File: src/rtl/mult_accum_datapath.sv
// Nibble-serial 8x8 multiply datapath: selects a 4x4 partial product, shifts it into
// place, accumulates it, and latches the finished product when the controller signals done.
module mult_accum_datapath #(
  parameter int unsigned W_OP   = 8,
  parameter int unsigned W_PROD = 16
) (
  input  logic              clk,
  input  logic              reset_a,
  input  logic [W_OP-1:0]   dataa,
  input  logic [W_OP-1:0]   datab,
  input  logic [1:0]        input_sel,
  input  logic [1:0]        shift_sel,
  input  logic              clk_ena,
  input  logic              sclr_n,
  input  logic              done,
  output logic [1:0]        count,
  output logic [W_PROD-1:0] product8x8_out,
  output logic              product_valid
);

  logic [3:0]        w_nib_a;
  logic [3:0]        w_nib_b;
  logic [7:0]        w_pp;
  logic [W_PROD-1:0] w_pp_ext;
  logic [W_PROD-1:0] w_shifted;

  logic [W_PROD-1:0] r_acc;
  logic [1:0]        r_count;
  logic [W_PROD-1:0] r_product;
  logic              r_valid;

  // The nibble split below is hard-wired for 8-bit operands.
  always_ff @(posedge clk) begin
    assert (W_OP == 8 && W_PROD == 2 * W_OP)
      else $error("mult_accum_datapath: W_OP must be 8 and W_PROD must be 16");
  end

  always_comb begin
    w_nib_a = input_sel[1] ? dataa[7:4] : dataa[3:0];
    w_nib_b = input_sel[0] ? datab[7:4] : datab[3:0];
    w_pp    = {4'b0000, w_nib_a} * {4'b0000, w_nib_b};
    w_pp_ext = {{(W_PROD-8){1'b0}}, w_pp};
    case (shift_sel)
      2'b01:   w_shifted = w_pp_ext << 4;
      2'b10:   w_shifted = w_pp_ext << 8;
      default: w_shifted = w_pp_ext;
    endcase
  end

  always_ff @(posedge clk) begin
    if (reset_a) begin
      r_acc   <= '0;
      r_count <= '0;
    end else if (!sclr_n) begin
      r_acc   <= '0;
      r_count <= '0;
    end else if (clk_ena) begin
      r_acc   <= r_acc + w_shifted;
      r_count <= r_count + 2'd1;
    end
  end

  // Latch samples the accumulator before this edge's clear/accumulate takes effect.
  always_ff @(posedge clk) begin
    if (reset_a) begin
      r_product <= '0;
      r_valid   <= 1'b0;
    end else begin
      r_valid <= done;
      if (done) r_product <= r_acc;
    end
  end

  assign count          = r_count;
  assign product8x8_out = r_product;
  assign product_valid  = r_valid;

endmodule

File: config.mk
export PLATFORM = ihp-sg13g2
export DESIGN_NAME = mult_accum_datapath
export DESIGN_NICKNAME = d
export VERILOG_FILES = /design/src/rtl/mult_accum_datapath.sv
export SDC_FILE = /design/constraint.sdc
export NUM_CORES = 1
export LEC_CHECK = 0
export BUFFER_PORTS_ARGS = -buffer_cell sg13g2_buf_4
export CORE_MARGIN = 25
export CORE_UTILIZATION = 30
export DETAILED_ROUTE_END_ITERATION = 7
export GPL_TIMING_DRIVEN = 0
export SLEW_MARGIN = 20
export SYNTH_ARGS = -nofsm -noshare
export SYNTH_HDL_FRONTEND = slang
export SYNTH_SLANG_ARGS = --single-unit
File: constraint.sdc
create_clock -name clk -period 3.9 [get_ports clk]
set_clock_uncertainty 0.2 [all_clocks]
set_input_delay 0.585 -clock clk [delete_from_list [all_inputs] [get_ports clk]]
set_output_delay 0.585 -clock clk [all_outputs]
set_load 0.05 [all_outputs]
* Yosys cells after proc, flatten, opt, wreduce, memory -nomap -nowiden
Cells that the tools add are included.
Storage, ports and cells: bits in registers 35, bits in latches 0, memory bits (writable) 0, memory bits (read-only) 0, input bits 25, output and inout bits 19, word-level logic and storage cells 14, memories kept 0
Cells by class: add/subtract/negate cells 2, $mul 1, divide/modulo/power cells 0, order comparisons 0, equality and inequality tests 2, shift operators 0, mux-type cells 3, bitwise logic cells 1, reduce and logical (&&, ||, !) cells 1
Operators with widths (count):
- $pmux 16 s2 | 1
- $add 16x16->16 | 1
- $mul 4x4->8 | 1
- $mux 4 | 2
- $add 2x1->2 const B | 1
- $eq 2x1->1 const B | 1
- $eq 2x2->1 const B | 1
- $reduce_or 2->1 | 1
- $not 1->1 | 1

* Longest topological paths before layout
Gate-level depths: netlist (run 1).
word-level depth 4, depth in mapped cells 21, mapped depth without buffers 16

* Worst setup path after synthesis (run 1)
No wires, ideal clock.
kind in2reg, from input port input_sel[0], to register r_acc[15], library setup time 0.124 ns, data arrival time 3.253 ns, required time 3.576 ns, slack 0.323 ns, stages 20, buffers on the path 4, path through buf_8 -> mux2_2 -> buf_8 -> and2_1 -> buf_4 -> xor2_1 -> a221oi_1 -> mux2_2 -> buf_8 -> a221oi_1 -> nor3_2 -> xnor2_1 -> o21ai_1 -> a221oi_1 -> o21ai_1 -> a21oi_2 -> or4_1 -> nand4_1 -> and3_1 -> or4_1
Between the ends: word-level cells in the longest chain between the ends 4
Ends and longest elaborated chain:
- start, declared | RTL line 11 | input logic [1:0] input_sel,
- $mux 4 | RTL line 40 | w_nib_b = input_sel[0] ? datab[7:4] : datab[3:0];
- $mul 4x4->8 | RTL line 41 | w_pp = {4'b0000, w_nib_a} * {4'b0000, w_nib_b};
- $pmux 16 s2 | RTL line 43 | case (shift_sel)
- $add 16x16->16 | RTL line 58 | r_acc <= r_acc + w_shifted;
- end signal, assigned | RTL line 58
- end, declared | RTL line 27 | logic [W_PROD-1:0] r_acc;
Every way passes these cells. A chain may end at the register's enable or synchronous reset.

* Worst setup path in the final report (run 1)
Ends and elaborated chain as after synthesis.

==> summary.txt, run 1 <==
Run status
  • Status: complete, no violations

Cells and area
  • Antenna diodes: 0
  • Nets: 572
  • Fin cells: 550
  • P&R area growth vs syn: 22.1%
  • Share of layout cells above drive strength 1: 0.175

Critical path
  • Slowest CP cell: mux2_2
  • WP data required: 3.75 ns
  • Worst EP arrival: 3.58 ns
  • Critical path fanouts, max: 8
  • Slowest stage delay, CP: 0.23 ns
  • Worst path cell trace: buf_8 -> mux2_2 -> buf_8 -> buf_1 -> and2_1 -> buf_4 -> xor2_1 -> a221oi_1 -> mux2_2 -> buf_8 -> a221oi_1 -> buf_2 -> nor4_2 -> o21ai_1 -> nand3b_1 -> a221oi_1 -> o21ai_1 -> a21oi_2 -> or4_1 -> nand4_1 -> and3_1 -> or4_1
  • Reg2Reg Launch Point: r_acc[1]
  • Setup CP Type: in -> reg
  • CP Launch Type: input port
  • CP endpoint kind: register
  • CP Launch Point: input_sel[0]

Synthesis
  • Syn Area/Cell: 13.5 sq um
  • Mapped cell area: 0.00586 sq mm
  • Register area share after synthesis: 0.293
  • YS warnings: 1
  • Post-Syn Instances: 433
  • Synth Register Bits: 35
  • Synth Flop Type: dfrbpq_1
  • Distinct cells, synth: 41

Clock tree
  • CTS tree: built
  • Clock transition at the registers of the reported paths: 0.03 ns
  • Htree depth: 3
  • Clk Latency, worst-skew pair: 0.17 ns
  • Clock sinks: 35
  • Number of CTS-inserted buffers: 9
  • Hold_buf cts: 0
  • Max clock buf depth: 2
  • Root Buffer: buf_8

Power
  • Sw frac: 0.241
  • Gate power share: 0.265
  • Sw power: 0.255 mW
  • Peak VDD IR: 2.31 mV
  • Tot Pwr: 1.06 mW
  • Sequential share of power: 0.477
  • Leak Pwr: 771 nW
  • PwrDens: 148 mW/mm^2
  • Internal Power: 0.802 mW
  • Clock power frac: 0.258

Route
  • Via density: 5.64
  • DRC: 0
  • Initial drt markers: 213
  • Post-route ant nets: 0
  • WL Metal4: 217 um
  • WL Metal3: 4750 um
  • Wirelength per Cell: 21.1 um
  • Total number of vias: 3,102
  • Final wirelength: 11,600 um
  • 1st-pass router iterations: 4
  • Wire length on Metal2: 6620 um

Die
  • Row count: 36
  • Core Area: 0.0189 sq mm
  • Die area: 0.0360 sq mm
  • N_taps: 0
  • Die X: 190 um
  • I/O pin total: 44
  • Chip Height: 190 um
  • Starting Density: 0.309

Placed design
  • # port buffers: 38
  • Post-detail-place hpwl: 9590 um
  • Routability cong.: 0.491
  • Dpl ws: -0.284 ns
  • Cells after DPL: 519

Timing
  • Max transition margin: 0.814
  • Final Hold Viols: 0
  • # setup viols final: 0
  • Post-Route Setup TNS: 0 ns
  • Final Worst Setup Slack: 0.165 ns
  • Post-route clock period utilization: 0.958
  • Max-fanout violation count: 0
  • Max Fclk: 268 MHz
  • Worst-margin pin slew: 0.466 ns
  • Fin Hold WS: 0.104 ns
  • Max Slew Vio Count: 0
  • Fin crit period: 3.74 ns

GRT
  • GR Overflow Total: 0
  • Total GRT Usage: 0.0432
  • First-pass GRT wire length: 18,600 um
  • Vias in the first global route: 3,123
  • Antenna violations before repair: 0
  • Largest net degree at the start of global routing: 9

Worst hold path
  • Worst Hold Class: reg -> reg
  • Worst Min Path Start: product8x8_out[7]

Flow run
  • Max Cap Viol: 0
registers in the layout (all words and copies together), names as in the netlist:
| signal | cells |
|---|---|
| count | 2 |
| product8x8_out | 16 |
| product_valid | 1 |
| r_acc | 16 |
worst max-delay path, delay by kind of cell:
kind	cells	cell delay (ns)
mux	2	0.41
buf+inv	6	0.58
simple gates	7	0.92
xor+xnor	1	0.10
compound gates	6	0.99
placed cells by master (no fill, tap or decap), types with 8 or more instances in the layout:
master    instances
nand2_1          58
buf_4            46
nor2_1           43
a21oi_1          40
buf_1            38
dfrbpq_1         35
tiehi            35
o21ai_1          30
nand2b_1         28
xnor2_1          23
buf_8            21
inv_1            21
xor2_1           14
and2_1           11
a221oi_1          9
mux2_2            8
a21o_1            8
nand3_1           8
layout make-up:
cell class                 count  area (sq um)
fill                        1250         11800
multi-input combinational    349          3580
sequential                    35          1710
buffer                        32           481
clock buffer                   9           212
timing repair buffer          69           791
tie                           35           254
inverter                      16          87.1
clock inverter                 5          27.2
timing repair:
action                                  CTS  global route
pin swaps                                 1            14
endpoints found under the setup margin    3             3
gates resized for setup                   0             6
setup buffers                             1            16
metal layers:
layer,global-route usage,share of wire
Metal2,0.115,0.57
Metal3,0.0639,0.41
Metal5,0,0.0010
Metal4,0.000123,0.019
stage by stage:
| step | utilization | area (sq um) |
|---|---|---|
| 2_1_floorplan | - | 6100 |
| 3_3_place_gp | 0.351 | 6650 |
| 3_5_place_dp | 0.357 | 6760 |
| 4_1_cts | 0.370 | 7000 |
| 5_1_grt | 0.377 | 7150 |
| 6_report | 0.377 | 7150 |
power by group through the flow:
| stage | logic, mW | clock network, mW | registers [mW] |
|---|---|---|---|
| floorplan | 0.195 | 0 | 0.513 |
| global placement | 0.248 | 0 | 0.509 |
| detailed placement | 0.259 | 0 | 0.509 |
| CTS | 0.261 | 0.279 | 0.505 |
| global route | 0.308 | 0.294 | 0.505 |
| finish | 0.280 | 0.273 | 0.505 |
Yosys cell counts, drive strengths merged, types with 3 or more instances:
cell type | n | area (sq um)
nand2b | 28 | 254
buf | 32 | 481
nor4 | 4 | 54.4
dfrbpq | 35 | 1710
and4 | 3 | 45.4
xor2 | 14 | 203
or4 | 5 | 74.4
and3 | 5 | 63.5
nand4 | 5 | 54.4
nand3b | 7 | 88.9
nor2 | 43 | 312
or3 | 3 | 39.9
nand3 | 8 | 72.6
a221oi | 9 | 131
nor2b | 8 | 76.2
or2 | 5 | 49.0
a22oi | 6 | 65.1
and2 | 12 | 111
a21oi | 42 | 386
xnor2 | 23 | 334
inv | 16 | 87.1
o21ai | 30 | 272
nor3 | 8 | 87.1
a21o | 8 | 102
nand2 | 60 | 439
mux2 | 13 | 250
worst paths after layout:
kind | to | slack [ns] | cells past startpoint
worst max register to register | r_acc[15] | 1.17 | 17
worst min register to register | product8x8_out[7] | 0.10 | 2
worst min-delay path | product8x8_out[7] | 0.10 | 2
worst max-delay path | r_acc[15] | 0.16 | 22
kinds of logic (layout without fill, tap and decap cells):
group                     Yosys count  after routing  synth area share
and+or+nand+nor                   204            204             0.311
AOI/OAI and AO/OA                  95             95             0.163
buffers and inverters              48            131            0.0970
xor gates and xnor gates           37             37            0.0917
DFF                                35             35             0.293
muxes                              13             13            0.0428
other                               1             35           0.00124
Power figures use the tool's default switching activity.
==> run 2: changes to the inputs <==
--- a/config.mk
+++ b/config.mk
@@ -5,11 +5,13 @@
 export SDC_FILE = /design/constraint.sdc
 export NUM_CORES = 1
 export LEC_CHECK = 0
+export ABC_AREA = 1
 export BUFFER_PORTS_ARGS = -buffer_cell sg13g2_buf_4
 export CORE_MARGIN = 25
 export CORE_UTILIZATION = 30
 export DETAILED_ROUTE_END_ITERATION = 7
 export GPL_TIMING_DRIVEN = 0
+export MAX_ROUTING_LAYER = Metal4
 export SLEW_MARGIN = 20
 export SYNTH_ARGS = -nofsm -noshare
 export SYNTH_HDL_FRONTEND = slang
==> summary.txt, run 2 <==
Timing
  • Max Slew Vio Count: 0 (unchanged)
  • Post-Route Setup TNS: 0 ns (unchanged)
  • Max Fclk: 315 MHz (+18%)
  • Final Worst Setup Slack: 0.726 ns (+0.561 ns)
  • Final Hold Viols: 0 (unchanged)
  • Worst-margin pin slew: 0.291 ns (-0.175 ns)
  • Max transition margin: 0.884 (+0.0696)
  • Fin Hold WS: 0.104 ns (+0.000468 ns)
  • Post-route clock period utilization: 0.814 (-0.144)
  • # setup viols final: 0 (unchanged)
  • Max-fanout violation count: 0 (unchanged)
  • RSZ-0062 raised after global routing: false
  • Fin crit period: 3.17 ns (-0.561 ns)

Route
  • Final wirelength: 10,300 um (-11%)
  • Post-route ant nets: 0 (unchanged)
  • 1st-pass router iterations: 4 (unchanged)
  • Wire length on Metal2: 5970 um (-9.7%)
  • DR top layer: Metal4
  • Initial drt markers: 141 (-34%)
  • Total number of vias: 2,684 (-13%)
  • DRC: 0 (unchanged)
  • WL Metal3: 4170 um (-12%)
  • WL Metal4: 195 um (-10%)
  • Wirelength per Cell: 20.4 um (-3.1%)
  • Via density: 5.30 (-6.0%)

Power
  • Leak Pwr: 649 nW (-16%)
  • PwrDens: 153 mW/mm^2 (+3.6%)
  • Peak VDD IR: 2.52 mV (+9.3%)

Synthesis
  • Post-synth top cells: 74 x nand2_1, 44 x inv_1, 40 x a21oi_1
  • Synth Flop Type: dfrbpq_1
  • Synth top area share: 0.343 (+0.0499)
  • Mapped cell area: 0.00500 sq mm (-15%)
  • Most common cell in the netlist: nand2_1
  • Post-Syn Instances: 407 (-6.0%)
  • Syn Area/Cell: 12.3 sq um (-9.1%)
  • Distinct cells, synth: 27 (-34%)
  • Synth Register Bits: 35 (unchanged)
  • YS warnings: 1 (unchanged)
  • Synth area leaders: dfrbpq_1 34%, nand2_1 11%, a21oi_1 7.3%, o21ai_1 7.1%, nand2_2 5.7%
  • Synth area leader: dfrbpq_1
  • Register area share after synthesis: 0.343 (+0.0499)

Clock tree
  • Postcts setup bufs: 0 (-1)
  • Max clock buf depth: 2 (unchanged)
  • Post-CTS sizing: 0 (unchanged)
  • Clk Latency, worst-skew pair: 0.23 ns (+0.06 ns)
  • CTS tree: built
  • Htree depth: 3 (unchanged)
  • Clock sinks: 35 (unchanged)
  • Root Buffer: buf_4
  • Hold_buf cts: 0 (unchanged)
  • Number of CTS-inserted buffers: 9 (unchanged)
  • Clock transition at the registers of the reported paths: 0.04 ns (about the same)

GRT
  • Antenna violations before repair: 0 (unchanged)
  • Largest net degree at the start of global routing: 9 (unchanged)
  • GR Overflow Total: 0 (unchanged)
  • Vias in the first global route: 2,772 (-11%)
  • First-pass GRT wire length: 16,700 um (-10%)
  • Total GRT Usage: 0.0636 (+0.0204)

Worst hold path
  • Hold Path Stages: 2 (unchanged)
  • Worst Hold Class: reg -> reg
  • Hold Path Sink: r_acc[0]
  • Worst Min Path Start: r_acc[0]

Cells and area
  • Final instance area: 0.00607 sq mm (-15%)
  • Multi-input logic area: 0.00286 sq mm (-20%)
  • Antenna diodes: 0 (unchanged)
  • Fin cells: 506 (-8.0%)
  • P&R area growth vs syn: 21.4%
  • Most frequent cells in the layout: 74 x nand2_1, 50 x buf_4, 49 x inv_1
  • Nets: 528 (-7.7%)
  • Share of layout cells above drive strength 1: 0.206 (+0.0310)
  • Most common cell after layout, fill and taps aside: nand2_1
  • Seq. cell area: 0.00171 sq mm (unchanged)
  • Fillers: 1,063 (-15%)

Critical path
  • CP Launch Type: input port
  • Critical path fanouts, max: 7 (-1)
  • WP data required: 3.80 ns (+0.05 ns)
  • RR Endpoint: r_acc[14]
  • Most frequent CP cell: nand2_2
  • Reg2Reg Launch Point: r_acc[0]
  • Slowest stage delay, CP: 0.15 ns (-0.08 ns)
  • Worst R2R Path Depth: 21 (+4)
  • Setup CP Type: in -> reg
  • Worst EP arrival: 3.08 ns (-0.50 ns)
  • Slowest CP cell: xnor2_1
  • R2R setup slack: 1.64 ns (+0.47 ns)
  • CP endpoint kind: register

Placed design
  • Placement Cell Area: 0.00592 sq mm (-12%)
  • Post-detail-place hpwl: 8570 um (-11%)
  • Routability cong.: 0.567 (+15%)
  • Cells after DPL: 492 (-5.2%)
  • Dpl ws: 0.497 ns (+0.781 ns)
  • # port buffers: 41 (+7.9%)

Die
  • Starting Density: 0.312 (+0.00264)
  • Core Area: 0.0160 sq mm (-15%)
  • Row count: 33 (-8.3%)
  • I/O pin total: 44 (unchanged)
  • Die area: 0.0321 sq mm (-11%)
  • N_taps: 0 (unchanged)
  • Chip Height: 179 um (-5.6%)
  • Die X: 179 um (-5.6%)

Flow run
  • Max Cap Viol: 0 (unchanged)

Run status
  • Status: complete, no violations
-- run 2: metrics by stage --
step / utilization / power, mW
6_report: 0.379 / 0.931
3_3_place_gp: 0.364 / 0.745
5_1_grt: 0.379 / 0.981
2_1_floorplan: - / 0.691
3_5_place_dp: 0.369 / 0.754
4_1_cts: 0.379 / 0.935
-- run 2: power breakdown --
part	switching [mW]	internal, mW
Sequential	0.00709	0.506
Combinational	0.143	0.0931
Clock	0.0929	0.0884
-- run 2: cell type report --
cell class,instances,area share
tie,35,0.0418
timing repair buffer,51,0.110
clock inverter,5,0.00448
clock buffer,9,0.0215
buffer,11,0.0158
inverter,54,0.0532
multi-input combinational,306,0.471
sequential,35,0.282
-- run 2: worst max-delay path by stage --
stage,from,end,slack (ns),depth (start not counted)
2_1_floorplan,input_sel[0],r_acc[14],0.95,29
3_3_place_gp,input_sel[1],r_acc[14],0.58,28
3_5_place_dp,input_sel[1],r_acc[14],0.50,28
4_1_cts,input_sel[1],r_acc[14],0.73,29
5_1_grt,input_sel[1],r_acc[14],0.44,31
6_report,input_sel[1],r_acc[14],0.73,31
-- run 2: critical path, delay by kind of cell --
kind / cells / cell delay (ns)
AND/OR/NAND/NOR: 21 / 1.60
AO/OA/AOI/OAI: 4 / 0.35
XOR/XNOR: 2 / 0.28
buffers and inverters: 4 / 0.23
-- run 2: kinds of logic (layout without fill, tap and decap cells) --
| kind of cell | count (synthesis) | count (layout) | synth area share |
|---|---|---|---|
| other | 1 | 35 | 0.00145 |
| AO/OA/AOI/OAI | 91 | 91 | 0.175 |
| AND/OR/NAND/NOR | 192 | 192 | 0.330 |
| buffers and inverters | 65 | 130 | 0.0838 |
| flip-flops | 35 | 35 | 0.343 |
| XOR/XNOR | 23 | 23 | 0.0667 |
-- run 2: routing by layer --
layer / GRT usage / vias to the layer above
Metal5: - / -
Metal4: 0 / 0
Metal3: 0.0672 / 34
Metal2: 0.122 / 1169
Metal1: - / 1481
==> run 3: changes to the inputs <==
--- a/config.mk
+++ b/config.mk
@@ -5,7 +5,7 @@
 export SDC_FILE = /design/constraint.sdc
 export NUM_CORES = 1
 export LEC_CHECK = 0
-export ABC_AREA = 1
+export ABC_AREA = 0
 export BUFFER_PORTS_ARGS = -buffer_cell sg13g2_buf_4
 export CORE_MARGIN = 25
 export CORE_UTILIZATION = 30
==> constraint.sdc (replaced) <==
create_clock -name clk -period 2.7 [get_ports clk]
set_clock_uncertainty 0.2 [all_clocks]
set_input_delay 0.405 -clock clk [delete_from_list [all_inputs] [get_ports clk]]
set_output_delay 0.405 -clock clk [all_outputs]
set_load 0.05 [all_outputs]
==> summary.txt, run 3 (synthesized netlist as in run 1, its figures left out) <==
Run status
  • Status: finished, violations left
  • Failing checks: setup timing

Placed design
  • Cells after DPL: 519 (+5.5%)
  • Routability cong.: 0.621 (+9.4%)
  • Dpl ws: -1.14 ns (-1.63 ns)
  • # port buffers: 38 (-7.3%)
  • Placement Cell Area: 0.00677 sq mm (+14%)
  • Post-detail-place hpwl: 9630 um (+12%)

Critical path
  • Worst EP arrival: 3.15 ns (+0.07 ns)
  • R2R setup slack: -0.03 ns (-1.67 ns)
  • Worst R2R Path Depth: 17 (-19%)
  • CP Launch Type: input port
  • RR Endpoint: r_acc[15]
  • Critical path fanouts, max: 6 (-1)
  • Setup CP Type: in -> reg
  • WP data required: 2.55 ns (-1.25 ns)
  • CP endpoint kind: register
  • Reg2Reg Launch Point: r_acc[1]

GRT
  • Largest net degree at the start of global routing: 9 (unchanged)
  • Vias in the first global route: 3,311 (+19%)
  • Antenna violations before repair: 0 (unchanged)
  • Total GRT Usage: 0.0636 (about the same)
  • First-pass GRT wire length: 19,800 um (+18%)
  • GR Overflow Total: 0 (unchanged)

Cells and area
  • Share of layout cells above drive strength 1: 0.199 (-0.00622)
  • Core Util, Final: 0.404 (+0.0253)
  • Final instance area: 0.00765 sq mm (+26%)
  • Most frequent cells in the layout: 66 x buf_1, 53 x nand2_1, 42 x nor2_1
  • P&R area growth vs syn: 30.6%
  • Most common cell after layout, fill and taps aside: buf_1
  • Fin cells: 587 (+16%)
  • Antenna diodes: 0 (unchanged)
  • Nets: 609 (+15%)

Route
  • Final wirelength: 12,500 um (+21%)
  • Initial drt markers: 191 (+35%)
  • DRC: 0 (unchanged)
  • WL Metal3: 5200 um (+25%)
  • WL Metal4: 381 um (+95%)
  • Total number of vias: 3,307 (+23%)
  • Via density: 5.63 (+6.2%)
  • 1st-pass router iterations: 4 (unchanged)
  • Wirelength per Cell: 21.2 um (+4.0%)
  • Post-route ant nets: 0 (unchanged)
  • Wire length on Metal2: 6890 um (+15%)

Timing
  • Final Hold Viols: 0 (unchanged)
  • Max Slew Vio Count: 0 (unchanged)
  • Max-fanout violation count: 0 (unchanged)
  • Fin Hold WS: 0.101 ns (-0.00280 ns)
  • Fin crit period: 3.30 ns
  • # setup viols final: 10 (+10)
  • Worst-margin pin slew: 0.502 ns (+0.211 ns)
  • Post-Route Setup TNS: -3.16 ns (-3.16 ns)
  • Post-route clock period utilization: 1.22
  • Max Fclk: 303 MHz
  • Max transition margin: 0.800 (-0.0842)
  • RSZ-0062 raised after global routing: true
  • Final Worst Setup Slack: -0.601 ns (-1.33 ns)

Clock tree
  • Max clock buf depth: 2 (unchanged)
  • Root Buffer: buf_8
  • Clock transition at the registers of the reported paths: 0.03 ns (about the same)
  • Clk Latency, worst-skew pair: 0.16 ns (-0.07 ns)
  • Htree depth: 3 (unchanged)
  • Number of CTS-inserted buffers: 9 (unchanged)
  • CTS tree: built
  • Clock sinks: 35 (unchanged)

Worst hold path
  • Worst Hold Class: reg -> reg
  • Hold Path Stages: 2 (unchanged)
  • Hold Path Sink: product8x8_out[15]
  • Worst Min Path Start: product8x8_out[15]

Die
  • N_taps: 0 (unchanged)
  • Chip Height: 190 um (+5.9%)
  • I/O pin total: 44 (unchanged)
  • Core Area: 0.0189 sq mm (+18%)
  • Die X: 190 um (+5.9%)
  • Row count: 36 (+9.1%)
  • Starting Density: 0.309 (-0.00264)
  • Die area: 0.0360 sq mm (+12%)

Power
  • PwrDens: 207 mW/mm^2 (+35%)
  • Peak VDD IR: 3.82 mV (+52%)
  • Tot Pwr: 1.58 mW (+70%)
  • Leak Pwr: 747 nW (+15%)

Flow run
  • Max Cap Viol: 0 (unchanged)
[run 3: cell types whose count changed in the layout (fill, tap and decap cells not counted), moves of 12 or more]
cell	before	now
nand2_1	74	53
nand3_1	25	8
buf_1	20	66
buf_2	0	12
nand2b_1	13	28
buf_8	1	24
nand2_2	26	7
inv_1	49	21
nor2_1	21	42
[run 3: timing repair]
| item | 4_1_cts | 5_1_grt |
|---|---|---|
| gates resized for setup | 31 | 11 |
| setup buffers | 43 | 19 |
| setup endpoints to repair | 11 | 11 |
| hold endpoints to repair | 0 | 0 |
| pin swaps | 38 | 30 |
| hold buffers | 0 | 0 |
[run 3: critical path, cell delays in order]
cell      delay (ns)
buf_16          0.06
mux2_2          0.17
buf_8           0.09
nand2_2         0.07
xor2_1          0.12
a221oi_1        0.24
mux2_2          0.26
a221oi_1        0.15
buf_2           0.12
buf_1           0.08
nor3_2          0.04
xnor2_1         0.12
o21ai_1         0.17
buf_2           0.13
nand2_1         0.07
a21oi_2         0.11
and3_1          0.16
nand2b_1        0.09
nand4_1         0.17
and3_1          0.14
or4_1           0.19
[run 3: how the worst max path moves through the flow]
stage,startpoint,to,slack (ns),depth (start not counted)
3_3_place_gp,input_sel[1],r_acc[15],-1.05,20
2_1_floorplan,input_sel[0],r_acc[15],-0.69,20
3_5_place_dp,input_sel[0],r_acc[15],-1.14,20
6_report,input_sel[0],r_acc[15],-0.60,21
4_1_cts,input_sel[1],r_acc[15],-0.48,24
5_1_grt,input_sel[0],r_acc[15],-0.77,20
[run 3: layout make-up]
| type | count | area [sq um] |
|---|---|---|
| Buffer | 25 | 428 |
| Clock buffer | 9 | 212 |
| Clock inverter | 5 | 27.2 |
| Fill cell | 1219 | 11300 |
| Inverter | 16 | 87.1 |
| Multi-Input combinational cell | 349 | 3640 |
| Sequential cell | 35 | 1710 |
| Tie cell | 35 | 254 |
| Timing Repair Buffer | 113 | 1290 |
[run 3: report_power, final]
group	switching (mW)	internal [mW]
clock	0.140	0.250
combinational	0.236	0.229
sequential	0.00830	0.721
total	0.384	1.20
[run 3: metal layers]
layer,GRT usage,part of all wire
Metal3,0.0681,0.42
Metal5,-,0
Metal4,0,0.031
Metal2,0.121,0.55
